--- src/rtl/id_ex_stage.sv ---
// id_ex_stage: decode/issue pipeline register feeding the 64-bit LEGv8 ALU.
// Decodes one instruction per transfer and resolves EX/MEM and MEM/WB forwarding.
// It then captures the ALU operands and control bits into a single-entry register
// with a valid/ready handshake, stall (i_ex_ready low) and flush.
//
// Ports:
//   clk, rst_n               clock, asynchronous active-low reset
//   i_in_valid / o_in_ready  upstream handshake
//   i_instr                  instruction word
//   i_rn/rm/rt_data          register-file reads for instr[9:5] / [20:16] / [4:0]
//   i_exmem_*, i_memwb_*     forwarding sources (write enable, index, value)
//   i_ex_ready               EX consumes the held entry this cycle
//   i_flush                  kill the held entry and the incoming transfer
//   o_out_valid              held entry valid
//   o_a, o_b                 ALU operands
//   o_alu_op, o_shamt        ALU operation and shift amount
//   o_store_data             forwarded Rt value
//   o_rd                     destination index
//   o_reg_write, o_mem_read, o_mem_write, o_cbz, o_illegal   control bits
module id_ex_stage #(
  parameter int unsigned DW = 64
) (
  input  logic          clk,
  input  logic          rst_n,
  input  logic          i_in_valid,
  output logic          o_in_ready,
  input  logic [31:0]   i_instr,
  input  logic [DW-1:0] i_rn_data,
  input  logic [DW-1:0] i_rm_data,
  input  logic [DW-1:0] i_rt_data,
  input  logic          i_exmem_wen,
  input  logic          i_memwb_wen,
  input  logic [4:0]    i_exmem_rd,
  input  logic [4:0]    i_memwb_rd,
  input  logic [DW-1:0] i_exmem_data,
  input  logic [DW-1:0] i_memwb_data,
  input  logic          i_ex_ready,
  input  logic          i_flush,
  output logic          o_out_valid,
  output logic [DW-1:0] o_a,
  output logic [DW-1:0] o_b,
  output logic [3:0]    o_alu_op,
  output logic [5:0]    o_shamt,
  output logic [DW-1:0] o_store_data,
  output logic [4:0]    o_rd,
  output logic          o_reg_write,
  output logic          o_mem_read,
  output logic          o_mem_write,
  output logic          o_cbz,
  output logic          o_illegal
);

  // XZR reads as zero; EX/MEM is younger than MEM/WB so it wins.
  function automatic logic [DW-1:0] f_resolve(
    input logic [4:0]    idx,
    input logic [DW-1:0] raw,
    input logic          ex_wen,
    input logic [4:0]    ex_rd,
    input logic [DW-1:0] ex_data,
    input logic          wb_wen,
    input logic [4:0]    wb_rd,
    input logic [DW-1:0] wb_data
  );
    if (idx == 5'd31)                 return '0;
    else if (ex_wen && ex_rd == idx)  return ex_data;
    else if (wb_wen && wb_rd == idx)  return wb_data;
    else                              return raw;
  endfunction

  logic [DW-1:0] w_rn_res, w_rm_res, w_rt_res;
  logic [DW-1:0] w_b, w_imm12, w_imm9;
  logic [3:0]    w_alu_op;
  logic [5:0]    w_shamt;
  logic [4:0]    w_rd;
  logic          w_reg_write, w_mem_read, w_mem_write, w_cbz, w_illegal;
  logic          w_transfer;

  logic          r_out_valid;
  logic [DW-1:0] r_a, r_b, r_store_data;
  logic [3:0]    r_alu_op;
  logic [5:0]    r_shamt;
  logic [4:0]    r_rd;
  logic          r_reg_write, r_mem_read, r_mem_write, r_cbz, r_illegal;

  assign w_rn_res = f_resolve(i_instr[9:5], i_rn_data, i_exmem_wen, i_exmem_rd, i_exmem_data,
                              i_memwb_wen, i_memwb_rd, i_memwb_data);
  assign w_rm_res = f_resolve(i_instr[20:16], i_rm_data, i_exmem_wen, i_exmem_rd, i_exmem_data,
                              i_memwb_wen, i_memwb_rd, i_memwb_data);
  assign w_rt_res = f_resolve(i_instr[4:0], i_rt_data, i_exmem_wen, i_exmem_rd, i_exmem_data,
                              i_memwb_wen, i_memwb_rd, i_memwb_data);

  assign w_imm12 = {{(DW-12){1'b0}}, i_instr[21:10]};
  assign w_imm9  = {{(DW-9){i_instr[20]}}, i_instr[20:12]};

  always_comb begin
    w_b         = '0;
    w_alu_op    = 4'd15;
    w_shamt     = 6'd0;
    w_rd        = i_instr[4:0];
    w_reg_write = 1'b0;
    w_mem_read  = 1'b0;
    w_mem_write = 1'b0;
    w_cbz       = 1'b0;
    w_illegal   = 1'b0;
    casez (i_instr[31:21])
      11'b10110100???: begin  // CBZ
        w_b   = w_rt_res;
        w_cbz = 1'b1;
        w_rd  = 5'd0;
      end
      11'b1001000100?: begin  // ADDI
        w_b = w_imm12; w_alu_op = 4'd0; w_reg_write = 1'b1;
      end
      11'b1101000100?: begin  // SUBI
        w_b = w_imm12; w_alu_op = 4'd1; w_reg_write = 1'b1;
      end
      11'b10001011000: begin w_b = w_rm_res; w_alu_op = 4'd0; w_reg_write = 1'b1; end
      11'b11001011000: begin w_b = w_rm_res; w_alu_op = 4'd1; w_reg_write = 1'b1; end
      11'b10001010000: begin w_b = w_rm_res; w_alu_op = 4'd2; w_reg_write = 1'b1; end
      11'b10101010000: begin w_b = w_rm_res; w_alu_op = 4'd3; w_reg_write = 1'b1; end
      11'b11001010000: begin w_b = w_rm_res; w_alu_op = 4'd4; w_reg_write = 1'b1; end
      11'b11010011011: begin w_alu_op = 4'd6; w_shamt = i_instr[15:10]; w_reg_write = 1'b1; end
      11'b11010011010: begin w_alu_op = 4'd7; w_shamt = i_instr[15:10]; w_reg_write = 1'b1; end
      11'b11111000010: begin  // LDUR
        w_b = w_imm9; w_alu_op = 4'd0; w_mem_read = 1'b1; w_reg_write = 1'b1;
      end
      11'b11111000000: begin  // STUR
        w_b = w_imm9; w_alu_op = 4'd0; w_mem_write = 1'b1; w_rd = 5'd0;
      end
      default: w_illegal = 1'b1;
    endcase
  end

  assign o_in_ready = !i_flush && (!r_out_valid || i_ex_ready);
  assign w_transfer = i_in_valid && o_in_ready;

  always_ff @(posedge clk or negedge rst_n) begin
    if (!rst_n) begin
      r_out_valid <= 1'b0;
    end else if (i_flush) begin
      r_out_valid <= 1'b0;
    end else if (w_transfer) begin
      r_out_valid <= 1'b1;
    end else if (i_ex_ready) begin
      r_out_valid <= 1'b0;
    end
  end

  // Payload only moves on a transfer, so a stalled entry keeps its captured forwarding.
  always_ff @(posedge clk or negedge rst_n) begin
    if (!rst_n) begin
      r_a          <= '0;
      r_b          <= '0;
      r_store_data <= '0;
      r_alu_op     <= 4'd0;
      r_shamt      <= 6'd0;
      r_rd         <= 5'd0;
      r_reg_write  <= 1'b0;
      r_mem_read   <= 1'b0;
      r_mem_write  <= 1'b0;
      r_cbz        <= 1'b0;
      r_illegal    <= 1'b0;
    end else if (w_transfer) begin
      r_a          <= w_rn_res;
      r_b          <= w_b;
      r_store_data <= w_rt_res;
      r_alu_op     <= w_alu_op;
      r_shamt      <= w_shamt;
      r_rd         <= w_rd;
      r_reg_write  <= w_reg_write;
      r_mem_read   <= w_mem_read;
      r_mem_write  <= w_mem_write;
      r_cbz        <= w_cbz;
      r_illegal    <= w_illegal;
    end
  end

  assign o_out_valid  = r_out_valid;
  assign o_a          = r_a;
  assign o_b          = r_b;
  assign o_store_data = r_store_data;
  assign o_alu_op     = r_alu_op;
  assign o_shamt      = r_shamt;
  assign o_rd         = r_rd;
  assign o_reg_write  = r_reg_write;
  assign o_mem_read   = r_mem_read;
  assign o_mem_write  = r_mem_write;
  assign o_cbz        = r_cbz;
  assign o_illegal    = r_illegal;

endmodule

--- config.mk ---
export PLATFORM = asap7
export DESIGN_NAME = id_ex_stage
export DESIGN_NICKNAME = d
export VERILOG_FILES = /design/src/rtl/id_ex_stage.sv
export SDC_FILE = /design/constraint.sdc
export NUM_CORES = 1
export LEC_CHECK = 0
export BUFFER_PORTS_ARGS = -buffer_cell BUFx3_ASAP7_75t_R
export CAP_MARGIN = 15
export CORE_MARGIN = 2.5
export CORE_UTILIZATION = 50
export CORNER = TC
export DETAILED_ROUTE_END_ITERATION = 8
export GPL_TIMING_DRIVEN = 0
export HOLD_SLACK_MARGIN = 10.0
export PLACE_DENSITY = 0.84
export SETUP_SLACK_MARGIN = 50.0
export SLEW_MARGIN = 20
export SYNTH_ARGS = -nofsm -noshare
export SYNTH_HDL_FRONTEND = slang
export SYNTH_SLANG_ARGS = --single-unit
--- constraint.sdc ---
# times in ps, capacitances in fF
create_clock -name clk -period 490 [get_ports clk]
set_clock_uncertainty 5 [all_clocks]
set_input_delay 73.5 -clock clk [delete_from_list [all_inputs] [get_ports clk]]
set_output_delay 73.5 -clock clk [all_outputs]
set_load 5 [all_outputs]
# ---- After elaboration in Yosys (flattened, before gate mapping)
# Cells that the tools add are included.
dict set report totals {
  ff_bits 213
  wordCells 75
  out_inout_bits 214
}
dict set report op_classes {
  n_reduce_logical 21
  mux 21
  eq_ne 21
}
# operator n
set op_table {}
lappend op_table {{two-way mux 64 bit} 9}
lappend op_table {{one-hot mux 64 bit (4 select lines)} 1}
lappend op_table {{equality test 11 bit (second input constant)} 9}
lappend op_table {{equality test 5 bit} 6}
lappend op_table {{one-hot mux 4 bit (7 select lines)} 1}
lappend op_table {{equality test 10 bit (second input constant)} 2}
lappend op_table {{equality test 5 bit (second input constant)} 3}
lappend op_table {{OR reduction 12 bit} 1}
lappend op_table {{OR reduction 10 bit} 1}
lappend op_table {{OR reduction 2 bit} 5}
lappend op_table {{equality test 8 bit (second input constant)} 1}
lappend op_table {{logical AND 1 bit} 8}
lappend op_table {{two-way mux 1 bit} 8}
lappend op_table {{two-way mux 6 bit} 1}
lappend op_table {{two-way mux 5 bit} 1}
lappend op_table {{OR reduction 5 bit} 1}
lappend op_table {{OR reduction 4 bit} 1}
lappend op_table {{nonzero test 3 bit} 1}
lappend op_table {{logical NOT 1 bit} 2}
lappend op_table {{logical OR 1 bit} 1}

# ---- Longest topological paths before layout
# Gate-level depths: netlist of the first run.
dict set report logic_depth {
  ltp_word 6
  ltp_mapped 9
  ltp_nobuf 6
}

# ---- Worst setup path after synthesis of the first run
# Ideal clock, no wire load.
dict set report synth_timing {
  kind {input port to flip-flop}
  from {input port i_instr[27]}
  to {register r_b[11] (netlist: o_b[11])}
  setup_slack_ps 152.0
  setup_ps 28.5
  required_ps 456.5
  arrival_ps 304.5
  path_buffers 2
  cell_stages 8
  cell_sequence {INVx1 > OR5x1 > BUFx2 > AOI211x1 > BUFx3 > INVx1 > OA33x2 > AOI22x1}
}
dict set report synth_between {
  elab_chain_cells 3
  word_cells_on_any_way 14
  cone_classes {eq/ne: 10; mux: 1; reduce/logical: 3}
}
# item line_no
set synth_lines {}
lappend synth_lines {{from (decl)} 27} ;# input logic [31:0] i_instr,
lappend synth_lines {{equality test 11 bit or equality test 10 bit (tied branches)} 105} ;# casez (i_instr[31:21])
lappend synth_lines {{OR reduction 5 bit (no line) or OR reduction 2 bit (tied branches)} -}
lappend synth_lines {{one-hot mux 64 bit (4 select lines) (*)} 105}
lappend synth_lines {{to (signal assigned)} 165} ;# r_b <= w_b;
lappend synth_lines {{to (decl)} 79} ;# logic [DW-1:0] r_a, r_b, r_store_data;
# Mark *: on every way between the ends. The rest lies on a longest branch, timed or not.
# A chain may end at the register's enable or synchronous reset.

# ---- Final worst setup path of the first run
dict set report layout_timing {
  from {input port i_instr[22]}
  to {register r_b[11] (netlist: o_b[11])}
}
# Same word-level chain as after synthesis.

==> flow_summary.toml, run 1 <==
[floorplan]
rows = 77
dieArea_um2 = 688
core-area_um2 = 440
dieWidth_um = 26.2
ioPinCount = 583
die_h_um = 26.2
initial_core_util_pct = 51.2

[worst_setup_path]
path_max_fanout = 10
crit_top_cell = "BUFx2"
crit_start = "i_instr[22]"
critPathSlowestCell = "AOI211x1"
crit_cells = 10
worstSetupPathType = "input pin to flip-flop"
crit_path_max_incr_delay_ps = 91
crit_buf_inv = 6
required_ps = 571
start_kind = "input pin"
path_cells = "BUFx2 > BUFx3 > OR5x1 > BUFx2 > AOI211x1 > BUFx3 > INVx1 > OA33x2 > AOI22x1 > BUFx2"
endpoint = "o_b[11]"
r2r_slack_ps = 142
r2r-start = "o_out_valid"
reg2regPathDepth = 6
r2r-end = "o_a[27]"
worstSetupEndpointType = "flip-flop"
cp.arrival_ps = 433
path_delay_family = "buffers and inverters"

[run_status]
status = "finished clean"

[clock_network]
cts_sinks = 213
clk_pin_slew_ps = 17
cts_setup_buffers = 0
cts_max_path_buffers = 3
clockRootBuffer = "BUFx4"
htree_levels = 1
clock_latency_ps = 108
tritoncts = "done"
numCtsBuffers = 28

[power_and_ir_drop]
cellLeakagePower_nw = 255
power.density_nw_per_um2 = 5780
power_w = 0.00178
ir_drop_v = 0.00453

[sta]
period_minus_slack_ps = 352
worst_slew_pin_slew_ps = 191
setup_viol_count_final = 0
finalSetupTns_ps = 0
clock.fmax_mhz = 2840
min_period_over_period_pct = 71.8
timing.slew.headroom_pct = 40.3
finalHoldViolCount = 0
finalMaxSlewViolations = 0
rsz0062_at_grt = "no"
timing.hold.ws_ps = 14.5

[logic_synthesis]
synthesis.instances = 1793
ys_ff_latch = 213
synthSimpleGateAreaFrac_pct = 20.6
syn_area_um2 = 226
yosys.area_share.adder_pct = 0
yosysSeqAreaShare_pct = 35.8
avgSynthCellArea_um2 = 0.126
yosys_warnings = 1
synth_comb_area_leader = "compound AO/OA/AOI/OAI gates"
synth_xor_area_share_pct = 1.28
synth.distinct_cells = 36
synth_compound_area_share_pct = 32.1

[route]
routedWlPerCell_um = 3.45
dr_total_vias = 24200
first_pass_iters = 7
drc = 0
routed_wl_um = 10000
routed_via_density = 8.34
drtAntennaViolNets = 0
drt_iter0_drc = 957

[placed_design]
hpwl_um = 7870
gp_congestion = 0.658
portBuffers = 580

[layout]
antenna_cells = 0
finalNetCount = 3095
area_delta_synth_final_pct = 36.4
drive_above_1_share_pct = 51.1

[flow_run]
maxCapViolations = 0

[global_routing]
grt-ovfl-total = 0
grt_pass1_vias = 20900
grt_pass1_wl_um = 13900
grt_use_total_pct = 16.4
grt_max_degree = 77

[worst_hold_path]
hp-class = "input pin to flip-flop"
==> how the worst min path moves through the flow <==
| stage | start | end | slack, ps | cells after the start |
|---|---|---|---|---|
| after floorplan | rst_n | o_a[0] | 47 | 0 |
| after global placement | o_illegal | o_illegal | 52 | 1 |
| after detailed placement | o_illegal | o_illegal | 52 | 1 |
| after CTS | i_rt_data[5] | o_store_data[5] | 10 | 3 |
| after global routing | i_exmem_data[63] | o_a[63] | 10 | 3 |
| final | i_exmem_data[63] | o_a[63] | 15 | 3 |
==> layer usage <==
metal	vias to the layer above	global-route usage (%)	routed length [um]	part of all wire [%]
M1	8042	-	-	-
M2	12100	32.4	2590	26
M3	3364	30.4	4300	43
M4	630	9.14	2130	21
M5	17	9.25	993	9.9
M6	6	0.0347	7	0.070
M7	-	0	5	0.050
==> where the power goes <==
group / total [W] / switching, W / internal [W]
Clock: 0.000520 / 0.000206 / 0.000314
Sequential: 0.000533 / 0.0000233 / 0.000510
Combinational: 0.000724 / 0.000402 / 0.000322
==> per-stage QoR <==
| step | setup WS (ps) | util (%) | cell area, um2 | std cells |
|---|---|---|---|---|
| floorplan | 152 | - | 235 | 2005 |
| global placement | 73.3 | 65.9 | 290 | 2739 |
| detailed placement | 67.9 | 66.2 | 291 | 2742 |
| CTS | 149 | 69.7 | 307 | 2891 |
| global route | 138 | 69.9 | 308 | 2902 |
| finish | 138 | 69.9 | 308 | 2902 |
==> worst reg2reg max path, stage by stage (launching register included) <==
cell and delay, ps:
DFFASRHQNx1 64, NOR2x1 22, NOR2x1 33, NAND2x1 39
NOR2x1 65, BUFx2 57, AO32x1 38
==> registers in the layout (all words and copies together), names as in the netlist <==
signal and flops:
o_mem_read 1, o_shamt 6, o_rd 5, o_alu_op 4
o_reg_write 1, o_mem_write 1, o_b 64, o_store_data 64
o_a 64, o_cbz 1, o_out_valid 1, o_illegal 1
==> cell type report <==
type,instances,area [um2]
tie cells,213,9.32
multi-input cells,1165,122
clock buffers,50,8.11
repair buffers,691,60.0
well taps,154,4.49
plain buffers,166,12.2
fillers,2316,133
clock inverters,2,0.160
inverters,248,10.8
flip-flops and latches,213,80.7
==> cell usage in the layout, fill, tap and decap left out, types with 12 or more instances in the layout <==
cell         instances
AND2x2             139
AND3x1             187
AO21x1             195
AO221x1            133
AO32x1              73
BUFx2              273
BUFx3              585
BUFx8               40
DFFASRHQNx1        213
INVx1              248
NAND2x1             12
OA21x2             120
OA22x2              61
OR2x2              141
TIEHIx1            213
XNOR2x2             17
==> logic make-up after synthesis <==
kind of cell,after synthesis
flops,213
compound gates,626
buf+inv,414
other cells,1
simple gates,521
xor+xnor,18
==> what timing repair did <==
item | 4_1_cts | 5_1_grt
hold buffers | 97 | 11
hold endpoints to repair | 137 | 11
resized for setup | 0 | 0
==> synth_stat cells <==
cell / number / area share [%]
AND2x2: 139 / 5.4
AND3x1: 187 / 7.3
AND4x1: 11 / 0.50
AND5x1: 4 / 0.21
AO21x1: 195 / 7.6
AO221x1: 133 / 8.6
AO222x2: 3 / 0.23
AO22x1: 8 / 0.47
AO32x1: 73 / 3.8
AOI211x1: 1 / 0.078
AOI21x1: 3 / 0.16
AOI221x1: 2 / 0.18
AOI22x1: 4 / 0.26
BUFx2: 160 / 5.2
BUFx3: 6 / 0.23
DFFASRHQNx1: 213 / 36
INVx1: 248 / 4.8
NAND2x1: 12 / 0.47
NAND3x1: 1 / 0.071
NOR2x1: 6 / 0.23
NOR3x1: 5 / 0.36
OA211x2: 8 / 0.41
OA21x2: 120 / 5.4
OA222x2: 3 / 0.23
OA22x2: 61 / 3.9
OA31x2: 2 / 0.19
OA33x2: 1 / 0.065
OAI21x1: 8 / 0.41
OAI22x1: 1 / 0.065
OR2x2: 141 / 5.5
OR3x1: 4 / 0.16
OR4x1: 7 / 0.32
OR5x1: 4 / 0.21
TIEHIx1: 1 / 0.019
XNOR2x2: 17 / 1.2
XOR2x2: 1 / 0.071
Note: power is estimated with default switching activity, not from simulation.
==> inputs of run 2 (changes only) <==
CORE_UTILIZATION = 48   (was 50)
PLACE_DENSITY = 0.85   (was 0.84)
clock period = 315 ps   (was 490 ps; I/O delays follow)
==> flow_summary.toml, run 2 (same netlist as run 1, synthesis figures left out) <==
[run_status]
status = "finished clean"

[clock_network]
clock_latency_ps = 85
clk_pin_slew_ps = 18
cts_sinks = 213
tritoncts = "done"
numCtsBuffers = 14
clockRootBuffer = "BUFx8"
htree_levels = 1
cts_max_path_buffers = 3

[layout]
area_delta_synth_final_pct = 39.5
final_cell_mix = "BUFx3, INVx1, DFFASRHQNx1, TIEHIx1, BUFx2"
finalInstanceArea_um2 = 315
finalNetCount = 3107
multi_input_area_um2 = 122
layout.cells.non_filler = 2904
layout_commonest_cell = "BUFx3"
antenna_cells = 0
ff_latch_area_um2 = 80.7
fill_cells = 2280
drive_above_1_share_pct = 51.6
final_core_utilization_pct = 68.3

[floorplan]
rows = 79
dieWidth_um = 26.7
initial_core_util_pct = 49.0
core-area_um2 = 461
ioPinCount = 583
dieArea_um2 = 712
die_h_um = 26.7

[route]
drc = 0
dr_wl_m3_um = 4370
drtAntennaViolNets = 0
routed_wl_um = 10100
dr_total_vias = 24200
m2_length_um = 2550
first_pass_iters = 5
routed_via_density = 8.33
m4_length_um = 2130
drt_iter0_drc = 864
routedWlPerCell_um = 3.48
route.top_layer_used = "M7"

[global_routing]
grt_use_total_pct = 16.0
grt-ovfl-total = 0
grt_max_degree = 81
grt_pass1_wl_um = 13800
grt_pass1_vias = 21100

[worst_setup_path]
worstSetupEndpointType = "flip-flop"
path_delay_family = "buffers and inverters"
start_kind = "flip-flop"
cp.arrival_ps = 359
path_max_fanout = 10
critPathSlowestCell = "DFFASRHQNx1"
required_ps = 376
path_cells = "NOR2x1 > NOR2x2 > NAND2x2 > BUFx2 > BUFx3 > AO22x1"
crit_path_max_incr_delay_ps = 66
crit_buf_inv = 2
worstSetupPathType = "flip-flop to flip-flop"

[placed_design]
placed_cells = 2746
portBuffers = 580
gp_congestion = 0.646
placed_cell_area_um2 = 295
hpwl_um = 7820
dp_slack_ps = -68.6

[power_and_ir_drop]
ir_drop_v = 0.00698
cellLeakagePower_nw = 275
power.density_nw_per_um2 = 8460

[sta]
worst_slew_pin_slew_ps = 200
finalMaxSlewViolations = 0
period_minus_slack_ps = 298
setup_ws_ps = 16.8
min_period_over_period_pct = 94.7
rsz0062_at_grt = "yes"
timing.slew.headroom_pct = 37.5
setup_viol_count_final = 0
clock.fmax_mhz = 3350
finalHoldViolCount = 0

[flow_run]
maxCapViolations = 0

[worst_hold_path]
hp-class = "input pin to async pin"
## run 2: changes by cell type in the layout (fill, tap and decap cells not counted), moves of 6 or more
cell | before | now
BUFx3 | 585 | 622
INVx1 | 248 | 240
BUFx12f | 0 | 20
BUFx2 | 273 | 199
BUFx4f | 0 | 6
BUFx6f | 0 | 30
BUFx16f | 0 | 12
BUFx8 | 40 | 6
## run 2: per-stage QoR
step	hold WS (ps)	power [W]	TNS, ps
4_1_cts	12.9	0.00264	0
3_5_place_dp	52.1	0.00194	-6985
3_3_place_gp	52.1	0.00193	-8212
6_report	12.8	0.00266	0
5_1_grt	10.2	0.00272	0
2_1_floorplan	21.1	0.00150	0
## run 2: what timing repair did
item / in CTS / in global routing
resized for setup: 70 / 36
gates cloned: 4 / 6
hold buffers: 113 / 0
setup endpoints to repair: 213 / 212
endpoints found under the hold margin: 170 / 0
pin swaps: 4 / 2
setup buffers: 10 / 1
## run 2: final timing paths
path | slack, ps | to | from | cells past startpoint
setup / recovery | 17 | o_rd[1] | o_out_valid | 6
hold / removal | 13 | o_a[18] | rst_n | 4
setup reg to reg | 17 | o_rd[1] | o_out_valid | 6
hold reg to reg | 52 | o_store_data[11] | o_store_data[11] | 1
max in group asynchronous | 149 | o_b[45] | rst_n | 5
min in group clk | 14 | o_store_data[11] | i_exmem_data[11] | 5
## run 2: metal layers
layer	vias to the layer above	GRT usage, %
M6	4	0
M7	-	0
M2	12200	31.2
M5	9	9.08
M1	8053	-
M4	634	8.99
M3	3299	30.3
## run 2: power by group
| part | switching [W] | internal [W] | total (W) |
|---|---|---|---|
| combinational | 0.000633 | 0.000529 | 0.00116 |
| clock | 0.000308 | 0.000364 | 0.000672 |
| sequential | 0.0000361 | 0.000792 | 0.000828 |
## run 2: layout make-up
| cell class | count | share of cell area, % |
|---|---|---|
| Buffer | 166 | 5.73 |
| Clock buffer | 22 | 1.74 |
| Clock inverter | 2 | 0.0510 |
| Inverter | 248 | 3.54 |
| Multi-Input combinational cell | 1166 | 38.9 |
| Sequential cell | 213 | 25.7 |
| Tap cell | 158 | 1.46 |
| Tie cell | 213 | 2.96 |
| Timing Repair Buffer | 716 | 20.0 |
## run 2: worst min-delay path, stage by stage
cell and delay (ps):
BUFx2 14, BUFx8 20, BUFx2 19, BUFx24 29
